The PDK used here is ASAP7 with modified .lib files: the timing, capacitance and power values were changed, while the .lef, .gds and wire RC files are unchanged. All results below are for the modified .lib, and differ from what the original PDK gives.

File: src/rtl/shift_register_controller_pkg.sv
// sr_ctrl_pkg: shared types, constants and helpers for the shift-register controller.
// Holds the FSM state enum, the shift-direction encodings and the shift-count clamp.
// Imported by the controller top and its step counter.
package sr_ctrl_pkg;

  // PARITY is reachable only in builds with SR_CTRL_PARITY_EN defined.
  typedef enum logic [2:0] {
    IDLE,
    LOAD,
    SHIFT,
    PARITY,
    DRAIN,
    CLEAR
  } state_t;

  localparam logic DIR_RIGHT = 1'b0;  // LSB leaves the register first
  localparam logic DIR_LEFT  = 1'b1;  // MSB leaves the register first

  // A register of maxCount bits can only shift maxCount meaningful bits out.
  function automatic int unsigned clamp_count(input int unsigned count,
                                              input int unsigned maxCount);
    return (count > maxCount) ? maxCount : count;
  endfunction

endpackage

File: src/rtl/shift_register_controller_if.sv
// shift_register_controller_if: request, register-command and serial-return signals.
// master = controller side (drives ReqReady, Reg*, Serial*, Done);
// slave  = environment side (command source plus the shift-register datapath).
interface shift_register_controller_if #(
  parameter int WIDTH = 4
);
  localparam int CNT_W = $clog2(WIDTH + 1);

  logic             ReqValid;
  logic             ReqReady;
  logic [WIDTH-1:0] ReqData;
  logic             ReqDir;
  logic [CNT_W-1:0] ReqCount;
  logic             ReqFill;
  logic             Abort;
  logic             RegClear;
  logic             RegLoad;
  logic             RegShiftRight;
  logic             RegShiftLeft;
  logic             RegShiftIn;
  logic [WIDTH-1:0] RegData;
  logic             RegShiftOut;
  logic             SerialValid;
  logic             SerialBit;
  logic             Done;

  modport master (
    input  ReqValid, ReqData, ReqDir, ReqCount, ReqFill, Abort, RegShiftOut,
    output ReqReady, RegClear, RegLoad, RegShiftRight, RegShiftLeft, RegShiftIn,
           RegData, SerialValid, SerialBit, Done
  );

  modport slave (
    output ReqValid, ReqData, ReqDir, ReqCount, ReqFill, Abort, RegShiftOut,
    input  ReqReady, RegClear, RegLoad, RegShiftRight, RegShiftLeft, RegShiftIn,
           RegData, SerialValid, SerialBit, Done
  );

endinterface

File: src/rtl/shift_register_controller_step_counter.sv
// sr_step_counter: loadable down-counter tracking the remaining shift steps.
// Latency: load/decrement take effect on the next rising edge; flags are combinational.
// Backpressure: none; holds at zero rather than wrapping.
// Ports: clockPulse/ResetN, load+loadValue, decrement, isOne/isZero flags.
module sr_step_counter #(
  parameter int CNT_W = 3
) (
  input  logic             clockPulse,
  input  logic             ResetN,
  input  logic             load,
  input  logic [CNT_W-1:0] loadValue,
  input  logic             decrement,
  output logic             isOne,
  output logic             isZero
);

  logic [CNT_W-1:0] count;

  always_ff @(posedge clockPulse or negedge ResetN) begin
    if (!ResetN) begin
      count <= '0;
    end else if (load) begin
      count <= loadValue;
    end else if (decrement && (count != '0)) begin
      count <= count - 1'b1;
    end
  end

  assign isOne  = (count == CNT_W'(1));
  assign isZero = (count == '0);

endmodule

File: src/rtl/shift_register_controller.sv
// shift_register_controller: sequences one load then N shifts of the shift register per request.
// Latency: accept -> LOAD next cycle; Done N+2 cycles after accept (N+3 with parity).
// Backpressure: ReqReady high only in IDLE; one transfer in flight, no queueing.
// Ports: clockPulse, ResetN (async, active low), bus (master modport: Req*, Abort, Reg*, Serial*, Done).
// Optional: define SR_CTRL_PARITY_EN to append an even-parity bit after the data bits.
module shift_register_controller
  import sr_ctrl_pkg::*;
#(
  parameter int WIDTH = 4
) (
  input logic                        clockPulse,
  input logic                        ResetN,
  shift_register_controller_if.master bus
);

  localparam int CNT_W = $clog2(WIDTH + 1);

`ifdef SR_CTRL_PARITY_EN
  localparam state_t AFTER_SHIFT = PARITY;
`else
  localparam state_t AFTER_SHIFT = DRAIN;
`endif

  state_t           state;
  state_t           nextState;
  logic [WIDTH-1:0] dataQ;
  logic             dirQ;
  logic             fillQ;
  logic             serialValidQ;
  logic             accept;
  logic             stepIsOne;
  logic             stepIsZero;
  logic [CNT_W-1:0] clampedCount;

  assign accept       = (state == IDLE) && bus.ReqValid;
  assign clampedCount = CNT_W'(clamp_count(32'(bus.ReqCount), WIDTH));

  sr_step_counter #(.CNT_W(CNT_W)) stepCounter (
    .clockPulse (clockPulse),
    .ResetN     (ResetN),
    .load       (accept),
    .loadValue  (clampedCount),
    .decrement  (state == SHIFT),
    .isOne      (stepIsOne),
    .isZero     (stepIsZero)
  );

  always_ff @(posedge clockPulse or negedge ResetN) begin
    if (!ResetN) begin
      state <= IDLE;
    end else begin
      state <= nextState;
    end
  end

  always_comb begin
    nextState         = state;
    bus.ReqReady      = 1'b0;
    bus.RegClear      = 1'b0;
    bus.RegLoad       = 1'b0;
    bus.RegShiftRight = 1'b0;
    bus.RegShiftLeft  = 1'b0;
    bus.RegShiftIn    = 1'b0;
    bus.Done          = 1'b0;
    case (state)
      IDLE: begin
        bus.ReqReady = 1'b1;
        // Abort is ignored here, so a request arriving with Abort still starts.
        if (bus.ReqValid) nextState = LOAD;
      end
      LOAD: begin
        bus.RegLoad = 1'b1;
        if (bus.Abort)      nextState = CLEAR;
        else if (stepIsZero) nextState = AFTER_SHIFT;
        else                nextState = SHIFT;
      end
      SHIFT: begin
        bus.RegShiftRight = (dirQ == DIR_RIGHT);
        bus.RegShiftLeft  = (dirQ == DIR_LEFT);
        bus.RegShiftIn    = fillQ;
        if (bus.Abort)     nextState = CLEAR;
        else if (stepIsOne) nextState = AFTER_SHIFT;
      end
      PARITY: begin
        nextState = bus.Abort ? CLEAR : DRAIN;
      end
      DRAIN: begin
        // An aborted transfer never reports completion, even on its final cycle.
        bus.Done  = !bus.Abort;
        nextState = bus.Abort ? CLEAR : IDLE;
      end
      CLEAR: begin
        bus.RegClear = 1'b1;
        nextState    = IDLE;
      end
      default: nextState = IDLE;
    endcase
  end

  always_ff @(posedge clockPulse or negedge ResetN) begin
    if (!ResetN) begin
      dataQ        <= '0;
      dirQ         <= 1'b0;
      fillQ        <= 1'b0;
      serialValidQ <= 1'b0;
    end else begin
      if (accept) begin
        dataQ <= bus.ReqData;
        dirQ  <= bus.ReqDir;
        fillQ <= bus.ReqFill;
      end
      // The register's ShiftOutput settles one cycle after each shift command.
      // PARITY also sets it so the parity bit in DRAIN is flagged valid.
      serialValidQ <= ((state == SHIFT) || (state == PARITY)) && (nextState != CLEAR);
    end
  end

  assign bus.RegData     = dataQ;
  assign bus.SerialValid = serialValidQ;

`ifdef SR_CTRL_PARITY_EN
  logic parityAcc;

  always_ff @(posedge clockPulse or negedge ResetN) begin
    if (!ResetN) begin
      parityAcc <= 1'b0;
    end else if (accept) begin
      parityAcc <= 1'b0;
    end else if (serialValidQ && (state != DRAIN)) begin
      parityAcc <= parityAcc ^ bus.RegShiftOut;
    end
  end

  assign bus.SerialBit = (state == DRAIN) ? parityAcc : bus.RegShiftOut;
`else
  assign bus.SerialBit = bus.RegShiftOut;
`endif

endmodule

File: src/flat_wrapper.sv
// flat-port wrapper written by rule: the top's interface ports become plain ports
module shift_register_controller_flat import sr_ctrl_pkg::*;
#(
  parameter int WIDTH = 4
)
  (clockPulse, ResetN, bus_ReqValid, bus_ReqData, bus_ReqDir, bus_ReqCount, bus_ReqFill, bus_Abort, bus_RegShiftOut, bus_ReqReady, bus_RegClear, bus_RegLoad, bus_RegShiftRight, bus_RegShiftLeft, bus_RegShiftIn, bus_RegData, bus_SerialValid, bus_SerialBit, bus_Done);
  shift_register_controller_if #(.WIDTH(WIDTH)) bus_i ();
  input logic clockPulse;
  input logic ResetN;
  input wire logic [$bits(bus_i.ReqValid)-1:0] bus_ReqValid;
  input wire logic [$bits(bus_i.ReqData)-1:0] bus_ReqData;
  input wire logic [$bits(bus_i.ReqDir)-1:0] bus_ReqDir;
  input wire logic [$bits(bus_i.ReqCount)-1:0] bus_ReqCount;
  input wire logic [$bits(bus_i.ReqFill)-1:0] bus_ReqFill;
  input wire logic [$bits(bus_i.Abort)-1:0] bus_Abort;
  input wire logic [$bits(bus_i.RegShiftOut)-1:0] bus_RegShiftOut;
  output wire logic [$bits(bus_i.ReqReady)-1:0] bus_ReqReady;
  output wire logic [$bits(bus_i.RegClear)-1:0] bus_RegClear;
  output wire logic [$bits(bus_i.RegLoad)-1:0] bus_RegLoad;
  output wire logic [$bits(bus_i.RegShiftRight)-1:0] bus_RegShiftRight;
  output wire logic [$bits(bus_i.RegShiftLeft)-1:0] bus_RegShiftLeft;
  output wire logic [$bits(bus_i.RegShiftIn)-1:0] bus_RegShiftIn;
  output wire logic [$bits(bus_i.RegData)-1:0] bus_RegData;
  output wire logic [$bits(bus_i.SerialValid)-1:0] bus_SerialValid;
  output wire logic [$bits(bus_i.SerialBit)-1:0] bus_SerialBit;
  output wire logic [$bits(bus_i.Done)-1:0] bus_Done;
  assign bus_i.ReqValid = bus_ReqValid;
  assign bus_i.ReqData = bus_ReqData;
  assign bus_i.ReqDir = bus_ReqDir;
  assign bus_i.ReqCount = bus_ReqCount;
  assign bus_i.ReqFill = bus_ReqFill;
  assign bus_i.Abort = bus_Abort;
  assign bus_i.RegShiftOut = bus_RegShiftOut;
  assign bus_ReqReady = bus_i.ReqReady;
  assign bus_RegClear = bus_i.RegClear;
  assign bus_RegLoad = bus_i.RegLoad;
  assign bus_RegShiftRight = bus_i.RegShiftRight;
  assign bus_RegShiftLeft = bus_i.RegShiftLeft;
  assign bus_RegShiftIn = bus_i.RegShiftIn;
  assign bus_RegData = bus_i.RegData;
  assign bus_SerialValid = bus_i.SerialValid;
  assign bus_SerialBit = bus_i.SerialBit;
  assign bus_Done = bus_i.Done;
  shift_register_controller #(.WIDTH(WIDTH)) u_core (.clockPulse(clockPulse), .ResetN(ResetN), .bus(bus_i));
endmodule
File: config.mk
export PLATFORM = asap7
export DESIGN_NAME = shift_register_controller_flat
export DESIGN_NICKNAME = d
export VERILOG_FILES = /design/src/rtl/shift_register_controller_pkg.sv /design/src/rtl/shift_register_controller_if.sv /design/src/rtl/shift_register_controller_step_counter.sv /design/src/rtl/shift_register_controller.sv /design/src/flat_wrapper.sv
export SDC_FILE = /design/constraint.sdc
export NUM_CORES = 1
export LEC_CHECK = 0
export BC_NLDM_LIB_FILES = /design/modified/asap7sc7p5t_AO_RVT_FF_nldm_211120.lib /design/modified/asap7sc7p5t_INVBUF_RVT_FF_nldm_220122.lib /design/modified/asap7sc7p5t_OA_RVT_FF_nldm_211120.lib /design/modified/asap7sc7p5t_SIMPLE_RVT_FF_nldm_211120.lib /design/modified/asap7sc7p5t_SEQ_RVT_FF_nldm_220123.lib
export BUFFER_PORTS_ARGS = -buffer_cell BUFx2_ASAP7_75t_R
export CAP_MARGIN = 20
export CELL_PAD_IN_SITES_DETAIL_PLACEMENT = 0
export CELL_PAD_IN_SITES_GLOBAL_PLACEMENT = 1
export CORE_ASPECT_RATIO = 1.2
export CORE_UTILIZATION = 25
export CORNER = BC
export CTS_BUF_LIST = BUFx2_ASAP7_75t_R BUFx4_ASAP7_75t_R BUFx8_ASAP7_75t_R
export CTS_CLUSTER_SIZE = 16
export DETAILED_ROUTE_END_ITERATION = 16
export PLACE_DENSITY_LB_ADDON = 0.12
export SYNTH_ARGS = -nofsm -noshare
export SYNTH_HDL_FRONTEND = slang
export SYNTH_SLANG_ARGS = --single-unit
File: constraint.sdc
# times in ps, capacitances in fF
create_clock -name clockPulse -period 135 [get_ports clockPulse]
set_clock_uncertainty 15 [all_clocks]
set_input_delay 27 -clock clockPulse [delete_from_list [all_inputs] [get_ports clockPulse]]
set_output_delay 27 -clock clockPulse [all_outputs]
set_load 1 [all_outputs]
File: asap7_excerpts/config.mk
# Excerpt of asap7/config.mk
# The design's config.mk overrides what is set with ?=.
export DONT_USE_CELLS          = *x1p*_ASAP7* *xp*_ASAP7*
export DONT_USE_CELLS          += SDF* ICG*
export IO_PLACER_H             ?= M4
export IO_PLACER_V             ?= M5
export PLACE_DENSITY ?= 0.60
export MIN_ROUTING_LAYER       ?= M2
export MIN_CLK_ROUTING_LAYER   ?= M4
export MAX_ROUTING_LAYER       ?= M7
File: asap7_excerpts/tech.lef
# Excerpt of asap7/lef/asap7_tech_1x_201209.lef
LAYER M2
  TYPE ROUTING ;
  DIRECTION HORIZONTAL ;
  WIDTH 0.018 ;
  PITCH 0.045 0.036 ;
END M2
LAYER M3
  TYPE ROUTING ;
  DIRECTION VERTICAL ;
  PITCH 0.036 ;
  WIDTH 0.018 ;
END M3
LAYER M4
  TYPE ROUTING ;
  DIRECTION HORIZONTAL ;
  PITCH 0.048 ;
  WIDTH 0.024 ;
END M4
LAYER M5
  TYPE ROUTING ;
  DIRECTION VERTICAL ;
  PITCH 0.048 ;
  WIDTH 0.024 ;
END M5
LAYER M6
  TYPE ROUTING ;
  DIRECTION HORIZONTAL ;
  PITCH 0.064 ;
  WIDTH 0.032 ;
END M6
LAYER M7
  TYPE ROUTING ;
  DIRECTION VERTICAL ;
  PITCH 0.064 ;
  WIDTH 0.032 ;
  TYPE ROUTING ;
  DIRECTION VERTICAL ;
END M7
# Excerpt of asap7/lef/asap7sc7p5t_28_R_1x_220121a.lef
SITE asap7sc7p5t
  CLASS CORE ;
  SIZE 0.054 BY 0.270 ;
END asap7sc7p5t
File: asap7_excerpts/setRC.tcl
# Excerpt of asap7/setRC.tcl
# Resistance in kohm and capacitance in fF, per um of wire. Final timing uses extracted values instead.
set_layer_rc -layer M2 -resistance 4.62311E-02 -capacitance 1.84542E-01
set_layer_rc -layer M3 -resistance 3.63251E-02 -capacitance 1.53955E-01
set_layer_rc -layer M4 -resistance 2.03083E-02 -capacitance 1.89434E-01
set_layer_rc -layer M5 -resistance 1.93005E-02 -capacitance 1.71593E-01
set_layer_rc -layer M6 -resistance 1.18619E-02 -capacitance 1.76146E-01
set_layer_rc -layer M7 -resistance 1.25311E-02 -capacitance 1.47030E-01
set_wire_rc -signal -resistance 3.23151E-02 -capacitance 1.73323E-01
set_wire_rc -clock -resistance 5.13971E-02 -capacitance 1.44549E-01
File: asap7_excerpts/modified/cells.lib
/* Modified .lib (not the original ASAP7 values) */
/* Excerpt of the modified library that the flow read. Cells: for some kinds of gate, the type with
   the most instances after synthesis of the first run. Some cells of the worst setup path after
   synthesis of the first run are included. Some of that path's arcs have their delay table, with
   only the index points near the path's slews and loads. Where several tables fit an arc's edges,
   the slowest sets its delay; tables that set no delay on this path are left out. The other tables
   are samples, cut to their first index points. All files have the units and conditions of the
   first. Other cells, attributes and tables are omitted. */
/* /design/modified/asap7sc7p5t_AO_RVT_FF_nldm_211120.lib (modified) */
library (asap7sc7p5t_AO_RVT_FF_nldm_211120) {
  delay_model : table_lookup;
  capacitive_load_unit (1,ff);
  leakage_power_unit : "1pW";
  time_unit : "1ps";
  voltage_unit : "1V";
  input_threshold_pct_fall : 50;
  input_threshold_pct_rise : 50;
  nom_voltage : 0.77;
  output_threshold_pct_fall : 50;
  output_threshold_pct_rise : 50;
  slew_lower_threshold_pct_fall : 10;
  slew_lower_threshold_pct_rise : 10;
  slew_upper_threshold_pct_fall : 90;
  slew_upper_threshold_pct_rise : 90;
  lu_table_template (delay_template_7x7_x1) {
    variable_1 : input_net_transition;
    variable_2 : total_output_net_capacitance;
  }
  power_lut_template (power_template_7x7_x1) {
    variable_1 : input_transition_time;
    variable_2 : total_output_net_capacitance;
  }
  cell (AO21x1_ASAP7_75t_R) {
    area : 0.08748;
    leakage_power () {
      value : 80.3748;
    }
    pin (Y) {
      direction : output;
      function : "(A1 * A2) + (B)";
      timing () {
        related_pin : "A1";
        timing_sense : positive_unate;
        timing_type : combinational;
        cell_rise (delay_template_7x7_x1) {
          index_1 ("5, 10");
          index_2 ("0.72, 1.44, 2.88");
          values ( \
            "8.36774, 9.91141, 12.6764", \
            "8.96356, 10.5097, 13.271" \
          );
        }
      }
      internal_power () {
        related_pin : "B";
        when : "(!A1 * !A2)";
        rise_power (power_template_7x7_x1) {
          index_1 ("5, 10, 20");
          index_2 ("0.72, 1.44, 2.88");
          values ( \
            "0.156949, 0.164333, 0.170736", \
            "0.149413, 0.155489, 0.162117", \
            "0.145001, 0.150508, 0.157508" \
          );
        }
      }
    }
    pin (A1) {
      direction : input;
      capacitance : 0.570407;
    }
    pin (A2) {
      direction : input;
      capacitance : 0.583439;
    }
    pin (B) {
      direction : input;
      capacitance : 0.583706;
    }
  }
}
/* /design/modified/asap7sc7p5t_INVBUF_RVT_FF_nldm_220122.lib (modified) */
library (asap7sc7p5t_INVBUF_RVT_FF_nldm_211120) {
  lu_table_template (delay_template_7x7_x1) {
    variable_1 : input_net_transition;
    variable_2 : total_output_net_capacitance;
  }
  cell (BUFx3_ASAP7_75t_R) {
    area : 0.08748;
    pin (Y) {
      direction : output;
      function : "A";
      timing () {
        related_pin : "A";
        timing_sense : positive_unate;
        timing_type : combinational;
        cell_rise (delay_template_7x7_x1) {
          index_1 ("5, 10, 20");
          index_2 ("2.88, 5.76");
          values ( \
            "10.6166, 12.9348", \
            "11.8221, 14.1315", \
            "13.996, 16.3155" \
          );
        }
      }
    }
    pin (A) {
      direction : input;
      capacitance : 0.55481;
    }
  }
  cell (BUFx6f_ASAP7_75t_R) {
    area : 0.1458;
    leakage_power () {
      value : 234.837;
    }
    pin (Y) {
      direction : output;
      function : "A";
    }
    pin (A) {
      direction : input;
      capacitance : 1.06653;
    }
  }
  cell (INVx1_ASAP7_75t_R) {
    area : 0.04374;
    leakage_power () {
      value : 39.1394;
    }
    pin (Y) {
      direction : output;
      function : "!A";
      timing () {
        related_pin : "A";
        timing_sense : negative_unate;
        timing_type : combinational;
        cell_fall (delay_template_7x7_x1) {
          index_1 ("10, 20");
          index_2 ("1.44, 2.88, 5.76");
          values ( \
            "5.3176, 7.6177, 12.043", \
            "6.80733, 9.62046, 14.237" \
          );
        }
      }
    }
    pin (A) {
      direction : input;
      capacitance : 0.499113;
    }
  }
}
/* /design/modified/asap7sc7p5t_OA_RVT_FF_nldm_211120.lib (modified) */
library (asap7sc7p5t_OA_RVT_FF_nldm_211120) {
  lu_table_template (delay_template_7x7_x1) {
    variable_1 : input_net_transition;
    variable_2 : total_output_net_capacitance;
  }
  cell (OA21x2_ASAP7_75t_R) {
    area : 0.10206;
    leakage_power () {
      value : 197.716;
    }
    pin (Y) {
      direction : output;
      function : "(A1 * B) + (A2 * B)";
    }
    pin (A1) {
      direction : input;
      capacitance : 0.593623;
    }
    pin (A2) {
      direction : input;
      capacitance : 0.62255;
    }
    pin (B) {
      direction : input;
      capacitance : 0.610868;
    }
  }
  cell (OA22x2_ASAP7_75t_R) {
    area : 0.1458;
    pin (Y) {
      direction : output;
      function : "(A1 * B1) + (A1 * B2) + (A2 * B1) + (A2 * B2)";
      timing () {
        related_pin : "A2";
        timing_sense : positive_unate;
        timing_type : combinational;
        when : "(!A1 * B1 * !B2)";
        cell_fall (delay_template_7x7_x1) {
          index_1 ("5, 10, 20");
          index_2 ("1.44, 2.88, 5.76");
          values ( \
            "19.3698, 22.2321, 26.9387", \
            "20.9259, 23.787, 28.5038", \
            "24.1535, 27.0058, 31.7222" \
          );
        }
      }
    }
    pin (A1) {
      direction : input;
      capacitance : 0.586381;
    }
    pin (A2) {
      direction : input;
      capacitance : 0.623607;
    }
    pin (B1) {
      direction : input;
      capacitance : 0.540675;
    }
    pin (B2) {
      direction : input;
      capacitance : 0.593478;
    }
  }
  cell (OAI21x1_ASAP7_75t_R) {
    area : 0.11664;
    pin (Y) {
      direction : output;
      function : "(!A1 * !A2) + (!B)";
      timing () {
        related_pin : "B";
        timing_sense : negative_unate;
        timing_type : combinational;
        when : "(!A1 * A2)";
        cell_rise (delay_template_7x7_x1) {
          index_1 ("5, 10");
          index_2 ("0.72, 1.44");
          values ( \
            "4.96683, 6.09857", \
            "6.3474, 7.78525" \
          );
        }
      }
    }
    pin (A1) {
      direction : input;
      capacitance : 1.18964;
    }
    pin (A2) {
      direction : input;
      capacitance : 1.03576;
    }
    pin (B) {
      direction : input;
      capacitance : 1.32373;
    }
  }
}
/* /design/modified/asap7sc7p5t_SIMPLE_RVT_FF_nldm_211120.lib (modified) */
library (asap7sc7p5t_SIMPLE_RVT_FF_nldm_250407) {
  lu_table_template (delay_template_7x7) {
    variable_1 : input_net_transition;
    variable_2 : total_output_net_capacitance;
  }
  power_lut_template (power_template_7x7) {
    variable_1 : input_transition_time;
    variable_2 : total_output_net_capacitance;
  }
  cell (AND3x1_ASAP7_75t_R) {
    area : 0.08748;
    cell_leakage_power : 90.2752;
    leakage_power () {
      value : 90.2752;
    }
    pin (Y) {
      direction : output;
      function : "(A * B * C)";
      timing () {
        related_pin : "A";
        timing_sense : positive_unate;
        timing_type : combinational;
        cell_rise (delay_template_7x7) {
          index_1 ("5, 10");
          index_2 ("0.72, 1.44, 2.88");
          values ( \
            "16.6758, 19.386, 24.0139", \
            "18.0052, 20.7004, 25.3211" \
          );
        }
      }
      internal_power () {
        related_pin : "C";
        rise_power (power_template_7x7) {
          index_1 ("5, 10");
          index_2 ("0.72, 1.44, 2.88");
          values ( \
            "0.311427, 0.319885, 0.33009", \
            "0.302244, 0.310611, 0.320848" \
          );
        }
      }
    }
    pin (A) {
      direction : input;
      capacitance : 0.483458;
    }
    pin (B) {
      direction : input;
      capacitance : 0.453211;
    }
    pin (C) {
      direction : input;
      capacitance : 0.477609;
    }
  }
  cell (NAND2x1_ASAP7_75t_R) {
    area : 0.08748;
    cell_leakage_power : 142.394;
    leakage_power () {
      value : 142.394;
    }
    pin (Y) {
      direction : output;
      function : "(!A) + (!B)";
      timing () {
        related_pin : "A";
        timing_sense : negative_unate;
        timing_type : combinational;
        cell_rise (delay_template_7x7) {
          index_1 ("5, 10, 20");
          index_2 ("0.72, 1.44, 2.88");
          values ( \
            "7.36719, 9.26934, 12.9668", \
            "8.92428, 10.8378, 14.5605", \
            "11.6796, 13.9564, 17.8258" \
          );
        }
      }
    }
    pin (A) {
      direction : input;
      capacitance : 0.798445;
    }
    pin (B) {
      direction : input;
      capacitance : 0.799607;
    }
  }
  cell (NOR2x1_ASAP7_75t_R) {
    area : 0.08748;
    cell_leakage_power : 58.7173;
    leakage_power () {
      value : 58.7173;
    }
    pin (Y) {
      direction : output;
      function : "(!A * !B)";
      timing () {
        related_pin : "A";
        timing_sense : negative_unate;
        timing_type : combinational;
        cell_rise (delay_template_7x7) {
          index_1 ("5, 10, 20");
          index_2 ("0.72, 1.44, 2.88");
          values ( \
            "4.8051, 6.14292, 8.75952", \
            "5.6682, 7.04872, 9.67841", \
            "6.78015, 8.42611, 11.3481" \
          );
        }
      }
    }
    pin (A) {
      direction : input;
      capacitance : 0.708136;
    }
    pin (B) {
      direction : input;
      capacitance : 0.717724;
    }
  }
  cell (OR2x4_ASAP7_75t_R) {
    area : 0.11664;
    cell_leakage_power : 298.211;
    leakage_power () {
      value : 298.211;
    }
    pin (Y) {
      direction : output;
      function : "(A) + (B)";
    }
    pin (A) {
      direction : input;
      capacitance : 0.429762;
    }
    pin (B) {
      direction : input;
      capacitance : 0.428942;
    }
  }
  cell (OR5x1_ASAP7_75t_R) {
    area : 0.11664;
    pin (Y) {
      direction : output;
      function : "(A) + (B) + (C) + (D) + (E)";
      timing () {
        related_pin : "D";
        timing_sense : positive_unate;
        timing_type : combinational;
        cell_fall (delay_template_7x7) {
          index_1 ("5, 10, 20");
          index_2 ("0.72, 1.44");
          values ( \
            "36.9083, 40.6863", \
            "38.0191, 41.7992", \
            "39.9865, 43.7665" \
          );
        }
      }
    }
    pin (A) {
      direction : input;
      capacitance : 0.425505;
    }
    pin (B) {
      direction : input;
      capacitance : 0.391858;
    }
    pin (C) {
      direction : input;
      capacitance : 0.390355;
    }
    pin (D) {
      direction : input;
      capacitance : 0.39066;
    }
    pin (E) {
      direction : input;
      capacitance : 0.421237;
    }
  }
  cell (TIEHIx1_ASAP7_75t_R) {
    area : 0.04374;
    cell_leakage_power : 1.27997;
    leakage_power () {
      value : 1.27997;
    }
    pin (H) {
      direction : output;
      function : "1";
    }
  }
}
/* /design/modified/asap7sc7p5t_SEQ_RVT_FF_nldm_220123.lib (modified) */
library (asap7sc7p5t_SEQ_RVT_FF_nldm_220123) {
  lu_table_template (delay_template_7x7) {
    variable_1 : input_net_transition;
    variable_2 : total_output_net_capacitance;
  }
  power_lut_template (passive_power_template_7x1) {
    variable_1 : input_transition_time;
  }
  cell (DFFASRHQNx1_ASAP7_75t_R) {
    area : 0.37908;
    leakage_power () {
      value : 190.671;
    }
    pin (QN) {
      direction : output;
      function : "IQN";
      timing () {
        related_pin : "CLK";
        timing_sense : non_unate;
        timing_type : rising_edge;
        cell_rise (delay_template_7x7) {
          index_1 ("5, 10");
          index_2 ("0.72, 1.44, 2.88");
          values ( \
            "27.7079, 30.3569, 34.7291", \
            "28.8443, 31.5007, 35.8751" \
          );
        }
      }
    }
    pin (CLK) {
      direction : input;
      capacitance : 0.387427;
      internal_power () {
        when : "(!D * !RESETN * !SETN * !QN)";
        rise_power (passive_power_template_7x1) {
          index_1 ("5, 10");
          values ( \
            "0.505095, 0.497787" \
          );
        }
      }
    }
    pin (D) {
      direction : input;
      capacitance : 0.48004;
    }
    pin (RESETN) {
      direction : input;
      capacitance : 0.61824;
    }
    pin (SETN) {
      direction : input;
      capacitance : 0.896634;
    }
    ff (IQN,IQNN) {
      clear : "!SETN";
      clocked_on : "CLK";
      next_state : "!D";
      preset : "!RESETN";
    }
  }
}
(results with the modified .lib)
======== After elaboration in Yosys (flattened, before gate mapping) ========
Index checks and enable logic that the tools add are counted.
cells by class
  add/sub/neg operators ................... 1
  order comparisons ....................... 1
  eq/ne operators ......................... 7
  muxes and demuxes ....................... 18
  bitwise gates (word level) .............. 1
  reduce and logical (&&, ||, !) cells .... 9
operators by type and width
  cell                 number
  $mux 3               9
  $pmux 3 s5           1
  $mux 1               8
  $eq 3x1->1 const B   2
  $eq 3x2->1 const B   2
  $eq 3x3->1 const B   2
  $logic_not 3->1      2
  $gt 3x3->1 const B   1
  $logic_and 1x1->1    3
  $ne 3x3->1 const B   1
  $reduce_bool 3->1    1
  $sub 3x1->3 const B  1
  $reduce_bool 2->1    1
  $logic_not 1->1      1
  $logic_or 1x1->1     1
  $not 1->1            1
word-level totals
  bits in registers ....................... 13
  bits of input ports ..................... 14
  logic and storage cells ................. 43

======== Depth between registers and ports, before layout ========
Gate-level depths: netlist of the first run.
  depth after elaboration ................. 6
  mapped depth ............................ 6
  mapped depth without buffers ............ 4

======== Cells and area by module ========
From an unflattened synthesis of the first run, not the netlist that was laid out.
unflattened totals
  cells, all modules ...................... 83
  area total of the unflattened synthesis .. 11.270 µm²
by module, submodules not included
  module                     instances  cells an instance  area an instance (µm²)  seq. area each (µm²)
  shift_register_controller  1          63                 8.602                   3.791
  sr_step_counter            1          20                 2.668                   1.137

======== Least setup slack after synthesis of the first run ========
OpenSTA, ideal clock, no wires.
  path kind ............................... reg2reg
  start point ............................. register u_core.state[2]
  end point ............................... register u_core.stepCounter.count[1]
  library setup time ...................... 11.5 ps
  data arrival time ....................... 115.8 ps
  data required time ...................... 108.5 ps
  slack ................................... -7.3 ps
  cell stages (with the launch flop) ...... 6
  path buffers ............................ 1
  cells stage by stage .................... DFFASRHQNx1 -> BUFx3 -> INVx1 -> OR5x1 -> OA22x2 -> OAI21x1
between the ends
  longest elaborated chain between the ends .. 3
  elaborated cells between the ends (all ways) .. 6
ends and longest elaborated chain
  element                                                       RTL line                                                                       text
  start: declaration                                            shift_register_controller.sv:24                                                state_t state;
  start signal: assignment                                      shift_register_controller.sv:52                                                state <= nextState;
  $eq 3x2->1 / $logic_not 3->1 (equally long branches)          shift_register_controller.sv:43, shift_register_controller.sv:35
  $logic_and 1x1->1, on equally long branches                   shift_register_controller_step_counter.sv:24, shift_register_controller.sv:35
  $reduce_bool 2->1 (no line) / $mux 3 (equally long branches)  n/a
  end signal: assignment                                        shift_register_controller_step_counter.sv:23                                   count <= loadValue;
  end signal: assignment                                        shift_register_controller_step_counter.sv:25                                   count <= count - 1'b1;
  end: declaration                                              shift_register_controller_step_counter.sv:17                                   logic [CNT_W-1:0] count;
Several ways; a longest one is shown, not always the timed one.
A chain may end at the register's enable or synchronous reset.

======== Final worst setup path of the first run ========
  start point ............................. register u_core.state[0]
  end point ............................... output bus_Done
between the ends
  longest elaborated chain between the ends .. 2
ends and longest elaborated chain
  element           RTL line                         text
  $eq 3x3->1        shift_register_controller.sv:65  case (state)
  $mux 1            shift_register_controller.sv:65
  end: declaration  flat_wrapper.sv:26               output wire logic [$bits(bus_i.Done)-1:0] bus_Done;
No other way between the ends.

======== Use of the excerpt's cells after synthesis of the first run ========
cells by type
  library cell     number  total area (µm²)
  INVx1            15      0.656
  DFFASRHQNx1      13      4.928
  AND3x1           9       0.787
  AO21x1           9       0.787
  OA21x2           5       0.510
  NAND2x1          5       0.437
  NOR2x1           4       0.350
  BUFx6f           3       0.437
  OAI21x1          3       0.350
  OR2x4            2       0.233
  OA22x2           1       0.146
  OR5x1            1       0.117
  BUFx3            1       0.087
  TIEHIx1          1       0.044
  other types (8)  13      1.268
  all cells        85      11.139

======== Cell delays on the worst setup path before layout of the first run ========
OpenSTA, ideal clock, no wires.
launch
  path kind ............................... reg2reg
  launch clock arrival .................... 0.0 ps
arcs
  library cell  pins       transitions   input slew (ps)  output load (fF)  arc delay (ps)
  DFFASRHQNx1   CLK -> QN  rise -> rise  0.0              1.01              27.6
  BUFx3         A -> Y     rise -> rise  11.6             4.66              13.6
  INVx1         A -> Y     rise -> fall  10.1             1.86              6.0
  OR5x1         D -> Y     fall -> fall  7.7              1.21              40.1
  OA22x2        A2 -> Y    fall -> fall  16.7             1.32              22.9
  OAI21x1       B -> Y     fall -> rise  9.2              0.48              5.7
end of the path
  data arrival time ....................... 115.8 ps
  data required time ...................... 108.5 ps
  slack ................................... -7.3 ps

(results with the modified .lib)
==> impl_metrics.json, run 1 <==
{
  "status": "complete, but fails checks",
  "failed_checks": "negative setup slack",
  "startpoint": "u_core.state[0]",
  "hold_end": "u_core.stepCounter.count[1]",
  "wl_m3_um": 122,
  "hold_viol": 0,
  "power_uw": 1110,
  "fin_nets": 162,
  "worstSetupEndpointType": "output pin",
  "cts_tree": "built",
  "wl_m2_um": 95,
  "clockPowerShare": 0.068,
  "tns_ps": -177,
  "start_util": 0.262,
  "layout-drive-gt1-share": 0.524,
  "hold_start": "bus_ReqCount[1]",
  "finalSetupViolCount": 13,
  "clockRootBuffer": "BUFx2",
  "diodes": 0,
  "wl_per_cell_um": 1.28,
  "vias_per_cell": 4.73,
  "insertion_delay_ps": 23,
  "p_per_area_mw_per_mm2": 62900,
  "rows": 26,
  "netlist.area_leader.share": 0.442,
  "regToRegStartpoint": "u_core.state[0]",
  "final_cells": 199,
  "grt_pass1_vias": 1014,
  "drv_slew": 0,
  "tightest_slew_ps": 41.3,
  "arrival_ps": 118,
  "dieArea_um2": 75.4,
  "p_switching_uw": 325,
  "io_buffers": 24,
  "drtIter0Drc": 37,
  "yosysWarnings": 1,
  "hp-class": "input pin to register",
  "grt_start_max_net_pins": 8,
  "yosysUniqueCellTypes": 22,
  "intPower_uw": 787,
  "post-route-period-util": 1.18,
  "avgSynthCellArea_um2": 0.131,
  "regToRegEndpoint": "u_core.stepCounter.count[1]",
  "highest_layer": "M5",
  "die_x_um": 8.09,
  "postRouteAntennaNets": 0,
  "drt_wl_total_um": 254,
  "synth-seq-area-share": 0.442,
  "synthArstFlopShare": 1.00,
  "chipHeight_um": 9.31,
  "globalRouteOverflowTotal": 0,
  "first_pass_iters": 3,
  "worst_slack_ps": -24.6,
  "place.gp.congestion": 0.484,
  "crit_type": "register to output pin",
  "leakage_uw": 0.0114,
  "cts_buffer_depth": 2,
  "ys_seq_elements": 13,
  "grt_setup_unrepaired": "true",
  "cts_made_buffers": 3,
  "h-tree-depth": 1,
  "r2r_slack_ps": -8,
  "grt_use_total": 0.0463,
  "hold_path_depth": 3,
  "ir_drop_uv": 7320,
  "clock_sinks": 13,
  "grt_pass1_wl_um": 438,
  "clock.fmax_ghz": 6.27,
  "maxCapViolations": 0,
  "final_util": 0.417,
  "io_pins": 27,
  "clkTransAtPathRegs_ps": 13,
  "yosys.area.top_type": "DFFASRHQNx1",
  "timing.critical_path.required_ps": 93,
  "route.detailed.drc": 0,
  "pwr-share-seq": 0.357,
  "num_vias": 941,
  "max_slew_margin": 0.871,
  "crit_path_start_kind": "register",
  "synth_area_um2": 11.1,
  "place_inst": 184,
  "critPathMaxFanout": 5,
  "switching_share": 0.292,
  "core-area_um2": 42.5,
  "r2r.worst_path.cells": 5,
  "dp.final_hpwl_um": 198,
  "synth-main-ff-cell": "DFFASRHQNx1",
  "power_frac_comb": 0.576,
  "route.m4.wl_um": 20,
  "area_growth_pct": 58.8,
  "fin_crit_ps": 160,
  "syn_inst": 85,
  "synthTopCellsByArea": "DFFASRHQNx1, AND3x1, AO21x1"
}
area by class of cell:
| class | count | area [µm²] |
|---|---|---|
| Multi-Input combinational cell | 50 | 5.15 |
| Tie cell | 13 | 0.569 |
| Fill cell | 259 | 24.8 |
| Inverter | 15 | 0.729 |
| Timing Repair Buffer | 52 | 4.51 |
| Tap cell | 52 | 1.52 |
| Clock buffer | 4 | 0.292 |
| Sequential cell | 13 | 4.93 |
layout by cell type (no fill, tap or decap), drive strengths merged:
cell	netlist	final
AND2	5	5
AND3	9	9
AND4	2	2
AO21	9	9
AO221	1	1
AOI22	1	1
BUF	6	56
DFFASRHQN	13	13
INV	15	15
NAND2	5	5
NOR2	4	4
OA21	5	5
OA22	1	1
OAI21	3	3
OR2	3	3
OR3	1	1
OR5	1	1
TIEHI	1	13
routing by layer:
| layer | up-vias | track usage |
|---|---|---|
| M1 | 384 | - |
| M2 | 495 | 0.0906 |
| M3 | 42 | 0.0930 |
| M4 | 20 | 0.0201 |
| M5 | 0 | 0.0228 |
| M6 | 0 | 0 |
| M7 | - | 0 |
registers in the layout (all words and copies together), names as in the netlist:
name,count
u_core.bus.RegData,4
u_core.fillQ,1
u_core.stepCounter.count,3
u_core.state,3
u_core.bus.SerialValid,1
u_core.dirQ,1
synthesized netlist by cell type, drive strengths merged, types with 2 or more instances:
master,count
OA21,5
OR2,3
INV,15
AND2,5
AO21,9
DFFASRHQN,13
AND4,2
AND3,9
NAND2,5
OAI21,3
BUF,6
NOR2,4
cells by family (layout without fill, tap and decap cells):
family | Yosys count | in the layout | share of synthesized area
other cells | 1 | 13 | 0.00393
simple gates | 30 | 30 | 0.247
buf+inv | 21 | 71 | 0.119
flops | 13 | 13 | 0.442
compound gates | 20 | 20 | 0.187
how the worst max path moves through the flow:
stage,end,slack (ps),cells after the start
final,bus_Done,-25,6
after detailed placement,u_core.stepCounter.count[1],-7,5
after floorplan,u_core.bus.RegData[0],-2,5
after global routing,bus_RegShiftLeft,-30,5
after global placement,u_core.stepCounter.count[1],-9,5
after CTS,bus_Done,-25,6
what timing repair did:
| action | 4_1_cts | 5_1_grt |
|---|---|---|
| setup buffers | 6 | 1 |
| hold buffers | 5 | 0 |
| hold endpoints to repair | 15 | 0 |
| resized for setup | 15 | 6 |
| pin swaps | 8 | 6 |
| setup endpoints to repair | 11 | 17 |
power by group through the flow:
| stage | clock [µW] | sequential (µW) | combinational [µW] |
|---|---|---|---|
| final | 75.4 | 397 | 640 |
| after global routing | 80.8 | 401 | 674 |
| after CTS | 77.6 | 397 | 635 |
| after detailed placement | 0 | 402 | 547 |
| after global placement | 0 | 403 | 546 |
| after floorplan | 0 | 393 | 396 |
worst max-delay path: stages (launching register included):
cell	delay [ps]
DFFASRHQNx1	33
BUFx6f	12
BUFx6f	9
NAND2x2	5
OR3x1	22
INVx1	4
BUFx3	9
per-stage QoR:
step / cell area, µm² / worst slack [ps] / hold slack, ps
final: 17.7 / -24.6 / 2.57
after global routing: 17.7 / -29.9 / 2.56
after CTS: 17.5 / -25.1 / 2.63
after detailed placement: 15.8 / -6.81 / 16.8
after global placement: 15.8 / -8.91 / 16.7
after floorplan: 11.7 / -2.46 / -0.678
(Power assumes the default switching activity.)
==> run 2: changes to the inputs <==
--- a/config.mk
+++ b/config.mk
@@ -13,9 +13,9 @@
 export CORE_ASPECT_RATIO = 1.2
 export CORE_UTILIZATION = 25
 export CORNER = BC
-export CTS_BUF_LIST = BUFx2_ASAP7_75t_R BUFx4_ASAP7_75t_R BUFx8_ASAP7_75t_R
 export CTS_CLUSTER_SIZE = 16
 export DETAILED_ROUTE_END_ITERATION = 16
+export MAX_ROUTING_LAYER = M5
 export PLACE_DENSITY_LB_ADDON = 0.12
 export SYNTH_ARGS = -nofsm -noshare
 export SYNTH_HDL_FRONTEND = slang
(results with the modified .lib)
==> run 2 against run 1 <==
Net effect: register-to-register slack worse by 3 ps; design area increased by 2.2%; non-clock buffer count increased by 2; global-route usage rose by 1.0 points; sequential power about the same; sequential share of layout area decreased by 0.61 points; the run still ends with negative setup slack unresolved; core utilization is 0.93 points higher.
==> impl_metrics.json, run 2 (synthesis gave the netlist of run 1 again) <==
{
  "cp_cell_sequence": "BUFx3 -> BUFx3 -> OR3x1 -> INVx1 -> BUFx3",
  "clockRootBuffer": "BUFx2",
  "first_pass_iters": 2,
  "place.gp.congestion": 0.508,
  "tns_ps": -220,
  "largest_register_ffs": 4,
  "route.detailed.drc": 0,
  "drt_wl_total_um": 248,
  "rows": 26,
  "fillers": 245,
  "worst_slack_ps": -24.6,
  "leakage_uw": 0.0118,
  "chipHeight_um": 9.31,
  "final_cells": 201,
  "critPathMaxFanout": 5,
  "grt_pass1_vias": 992,
  "switching_share": 0.288,
  "dp.final_hpwl_um": 194,
  "critical-path-max-stage-delay_ps": 33,
  "cp_slowest_cell": "DFFASRHQNx1",
  "layout-drive-gt1-share": 0.537,
  "cts_made_buffers": 3,
  "cts_buffer_depth": 2,
  "die_x_um": 8.09,
  "crit_type": "register to output pin",
  "intPower_uw": 826,
  "globalRouteOverflowTotal": 0,
  "max_slew_margin": 0.930,
  "clock.fmax_ghz": 6.27,
  "post-route-period-util": 1.18,
  "crit_path_start_kind": "register",
  "tightest_slew_ps": 22.3,
  "status": "complete, but fails checks",
  "p_switching_uw": 334,
  "power_uw": 1160,
  "arrival_ps": 118,
  "h-tree-depth": 1,
  "timing.critical_path.required_ps": 93,
  "hold_viol": 0,
  "grt_use_total": 0.0565,
  "clockPowerShare": 0.065,
  "crit_family": "buffers and inverters",
  "place_inst": 184,
  "clkTransAtPathRegs_ps": 13,
  "final_common_cell": "BUFx2",
  "seq_area_um2": 4.93,
  "worstSetupEndpointType": "output pin",
  "ir_drop_uv": 7450,
  "place_ws_ps": -6.37,
  "cts_tree": "built",
  "postRouteAntennaNets": 0,
  "clock_sinks": 13,
  "area_growth_pct": 62.3,
  "dieArea_um2": 75.4,
  "io_buffers": 24,
  "core-area_um2": 42.5,
  "hp-class": "input pin to register",
  "cpMostUsedCell": "BUFx3",
  "drtIter0Drc": 23,
  "power_frac_comb": 0.593,
  "insertion_delay_ps": 23,
  "multi_input_area_um2": 5.26,
  "finalSetupViolCount": 14,
  "fin_crit_ps": 160,
  "layout_common_cells": "BUFx2, BUFx3, DFFASRHQNx1, TIEHIx1, INVx1",
  "start_util": 0.262,
  "grt_pass1_wl_um": 409,
  "io_pins": 27,
  "crit_buf_inv": 4,
  "failed_checks": "negative setup slack",
  "maxCapViolations": 0,
  "vias_per_cell": 4.62,
  "final_util": 0.426,
  "grt_start_max_net_pins": 10,
  "drv_slew": 0,
  "p_per_area_mw_per_mm2": 64200,
  "fin_nets": 164,
  "wl_per_cell_um": 1.23,
  "diodes": 0,
  "num_vias": 929,
  "pwr-share-seq": 0.342,
  "grt_setup_unrepaired": "true"
}
## run 2: cell types whose count changed in the layout (fill, tap and decap cells not counted), sizes merged
cell  previous run  this run
BUF             56        58
## run 2: layout make-up
class                           instances  area share
Inverter                               15      0.0395
Sequential cell                        13       0.273
Clock buffer                            4      0.0161
Timing Repair Buffer                   54       0.265
Multi-Input combinational cell         50       0.291
Tap cell                               52      0.0839
Tie cell                               13      0.0315
## run 2: per-stage QoR
stage          instance area (µm²)  hold WS (ps)
2_1_floorplan                 11.7        -0.678
3_3_place_gp                  15.8          16.7
3_5_place_dp                  15.8          16.9
4_1_cts                       17.6          2.94
5_1_grt                       18.1          3.38
6_report                      18.1          2.97
## run 2: repair_timing
action                     in CTS  in global routing
hold endpoints to repair       15                  0
gates resized for setup        18                  4
setup endpoints to repair      11                 14
pin swaps                       7                  6
hold buffers                    5                  0
setup buffers                   4                  4
## run 2: power groups by stage
stage / sequential, µW / combinational, µW / clock (µW)
after floorplan: 393 / 396 / 0
after global placement: 403 / 546 / 0
after detailed placement: 402 / 545 / 0
after CTS: 397 / 650 / 77.2
after global routing: 400 / 721 / 80.6
final: 397 / 688 / 75.0
## run 2: worst register-to-register path, stage delays in order, from the launching register on
cell         delay (ps)
DFFASRHQNx1          33
BUFx3                14
BUFx3                10
AND3x4               17
BUFx6f               10
NAND2x2              13
AO21x1               11
AND2x2               14
## run 2: worst paths after layout
path / start / end / slack, ps / cells past startpoint
max in group asynchronous: ResetN / u_core.state[1] / 74 / 4
worst max-delay path: u_core.state[2] / bus_Done / -25 / 5
worst max register to register: u_core.state[2] / u_core.stepCounter.count[0] / -12 / 7
worst min register to register: u_core.bus.RegData[2] / u_core.bus.RegData[2] / 17 / 2
min in group asynchronous: ResetN / u_core.bus.RegData[3] / 4 / 3
worst min-delay path: bus_ReqCount[1] / u_core.stepCounter.count[1] / 3 / 3
## run 2: metal layers
| metal | vias up | GRT usage | routed length, µm |
|---|---|---|---|
| M2 | 493 | 0.0882 | 101 |
| M3 | 30 | 0.0879 | 120 |
| M5 | 0 | 0.0239 | 15 |
| M1 | 388 | - | - |
| M4 | 18 | 0.0119 | 9 |
| M7 | - | - | 0 |
| M6 | 0 | - | 0 |
==> run 3: changes to the inputs <==
--- a/config.mk
+++ b/config.mk
@@ -16,7 +16,8 @@
 export CTS_CLUSTER_SIZE = 16
 export DETAILED_ROUTE_END_ITERATION = 16
 export MAX_ROUTING_LAYER = M5
-export PLACE_DENSITY_LB_ADDON = 0.12
+export PLACE_DENSITY_LB_ADDON = 0.1
+export SETUP_SLACK_MARGIN = 40.0
 export SYNTH_ARGS = -nofsm -noshare
 export SYNTH_HDL_FRONTEND = slang
 export SYNTH_SLANG_ARGS = --single-unit
(results with the modified .lib)
==> run 3 against run 2 <==
Net effect: the flow still finishes with violations (negative setup slack); worst hold slack gained 0.054 ps; global-route usage grew 0.43 points; via count grew 8.8%; design area grew 8.1%; sequential power is essentially flat; highest routed layer unchanged; clock power grew 3.1%; maximum frequency grew 2.9%; critical endpoint is now bus_RegShiftRight; non-clock buffer count grew 12; critical path depth shrank 1.
==> impl_metrics.json, run 3 (synthesis gave the netlist of run 1 again) <==
{
  "status": "complete, but fails checks",
  "failed_checks": "negative setup slack",
  "clockRootBuffer": "BUFx2",
  "drt_wl_total_um": 268,
  "postRouteAntennaNets": 0,
  "worstSetupEndpointType": "output pin",
  "largest_register_ffs": 4,
  "io_buffers": 24,
  "gr-usage-m4": 0.00868,
  "grt.busiest_layer": "M2",
  "layout_common_cells": "BUFx3, BUFx2, DFFASRHQNx1, TIEHIx1, INVx1",
  "finalSetupViolCount": 14,
  "critPathMaxFanout": 3,
  "clock_sinks": 13,
  "clock.fmax_ghz": 6.45,
  "first_pass_iters": 2,
  "hp-class": "input pin to async pin",
  "diodes": 0,
  "num_vias": 1011,
  "r2r_slack_ps": -11,
  "place_inst": 180,
  "place.gp.congestion": 0.511,
  "worst_slack_ps": -20.1,
  "vias_per_cell": 4.75,
  "globalRouteOverflowTotal": 0,
  "final_common_cell": "BUFx3",
  "insertion_delay_ps": 24,
  "timing.critical_path.required_ps": 93,
  "io_pins": 27,
  "grt_start_max_net_pins": 9,
  "maxCapViolations": 0,
  "drv_slew": 0,
  "tightest_slew_ps": 24.4,
  "area_growth_pct": 75.4,
  "layout-drive-gt1-share": 0.590,
  "tns_ps": -189,
  "chipHeight_um": 9.31,
  "p_per_area_mw_per_mm2": 65700,
  "dp.final_hpwl_um": 193,
  "regToRegEndpoint": "u_core.stepCounter.count[1]",
  "grt_pass1_wl_um": 442,
  "post-route-period-util": 1.15,
  "rows": 26,
  "dieArea_um2": 75.4,
  "max_slew_margin": 0.924,
  "die_x_um": 8.09,
  "regToRegStartpoint": "u_core.state[0]",
  "fin_nets": 176,
  "cts_made_buffers": 3,
  "final_cells": 213,
  "grt_use_total": 0.0608,
  "cts_tree": "built",
  "clkTransAtPathRegs_ps": 14,
  "fin_hold_ws_ps": 3.03,
  "hold_viol": 0,
  "ir_drop_uv": 8590,
  "grt_setup_unrepaired": "true",
  "wl_per_cell_um": 1.26,
  "crit_type": "register to output pin",
  "start_util": 0.262,
  "route.detailed.drc": 0,
  "h-tree-depth": 1,
  "fin_crit_ps": 155,
  "grt_pass1_vias": 1010,
  "r2r.worst_path.cells": 5,
  "final_util": 0.460,
  "leakage_uw": 0.0133,
  "core-area_um2": 42.5,
  "grt_util_m3": 0.0930,
  "arrival_ps": 113,
  "drtIter0Drc": 3,
  "crit_path_start_kind": "register",
  "cts_buffer_depth": 2,
  "use_m2": 0.103
}
run 3: cell types whose count changed in the layout (fill, tap and decap cells not counted), sizes merged:
cell and change:
BUF +12
run 3: how the worst max path moves through the flow:
stage / from / cells past startpoint / endpoint / slack, ps
floorplan: u_core.state[0] / 5 / u_core.stepCounter.count[1] / -1
global placement: u_core.state[0] / 5 / u_core.stepCounter.count[1] / -6
detailed placement: u_core.state[0] / 5 / u_core.stepCounter.count[1] / -9
CTS: u_core.state[0] / 5 / bus_Done / -21
global route: u_core.state[2] / 4 / bus_RegShiftRight / -25
finish: u_core.state[0] / 4 / bus_RegShiftRight / -20
run 3: repair_timing:
item	in CTS	in global routing
setup buffers	18	6
setup endpoints to repair	25	25
hold endpoints to repair	15	0
pin swaps	17	13
resized for setup	29	3
hold buffers	5	0
run 3: area by class of cell:
| type | instances | area (µm²) |
|---|---|---|
| clock buffers | 4 | 0.292 |
| fillers | 230 | 22.9 |
| inverters | 15 | 0.773 |
| multi-input cells | 50 | 5.44 |
| flip-flops and latches | 13 | 4.93 |
| well taps | 52 | 1.52 |
| tie cells | 13 | 0.569 |
| repair buffers | 66 | 6.02 |
run 3: where the power goes:
part	total, µW	internal, µW	leakage [µW]	switching [µW]
Clock	77.3	34.0	0.000157	43.3
Sequential	397	358	0.00149	39.2
Combinational	810	525	0.0116	284
Total	1280	917	0.0133	367
run 3: layer usage:
| metal | up-vias | wire (µm) |
|---|---|---|
| M4 | 18 | 17 |
| M1 | 412 | - |
| M6 | 0 | 0 |
| M5 | 0 | 14 |
| M3 | 48 | 129 |
| M2 | 533 | 105 |
| M7 | - | 0 |
run 3: worst max-delay path, stage by stage (launching register included):
cell         delay [ps]
DFFASRHQNx1          34
BUFx3                12
AND2x4               15
AND3x1               18
BUFx3                10
run 3: stage by stage:
step	instance area [µm²]	setup slack, ps	power [µW]
5_1_grt	19.5	-24.6	1330
2_1_floorplan	12.2	-1.33	828
4_1_cts	18.9	-21.0	1240
3_3_place_gp	15.8	-6.21	944
6_report	19.5	-20.1	1280
3_5_place_dp	15.8	-8.59	945
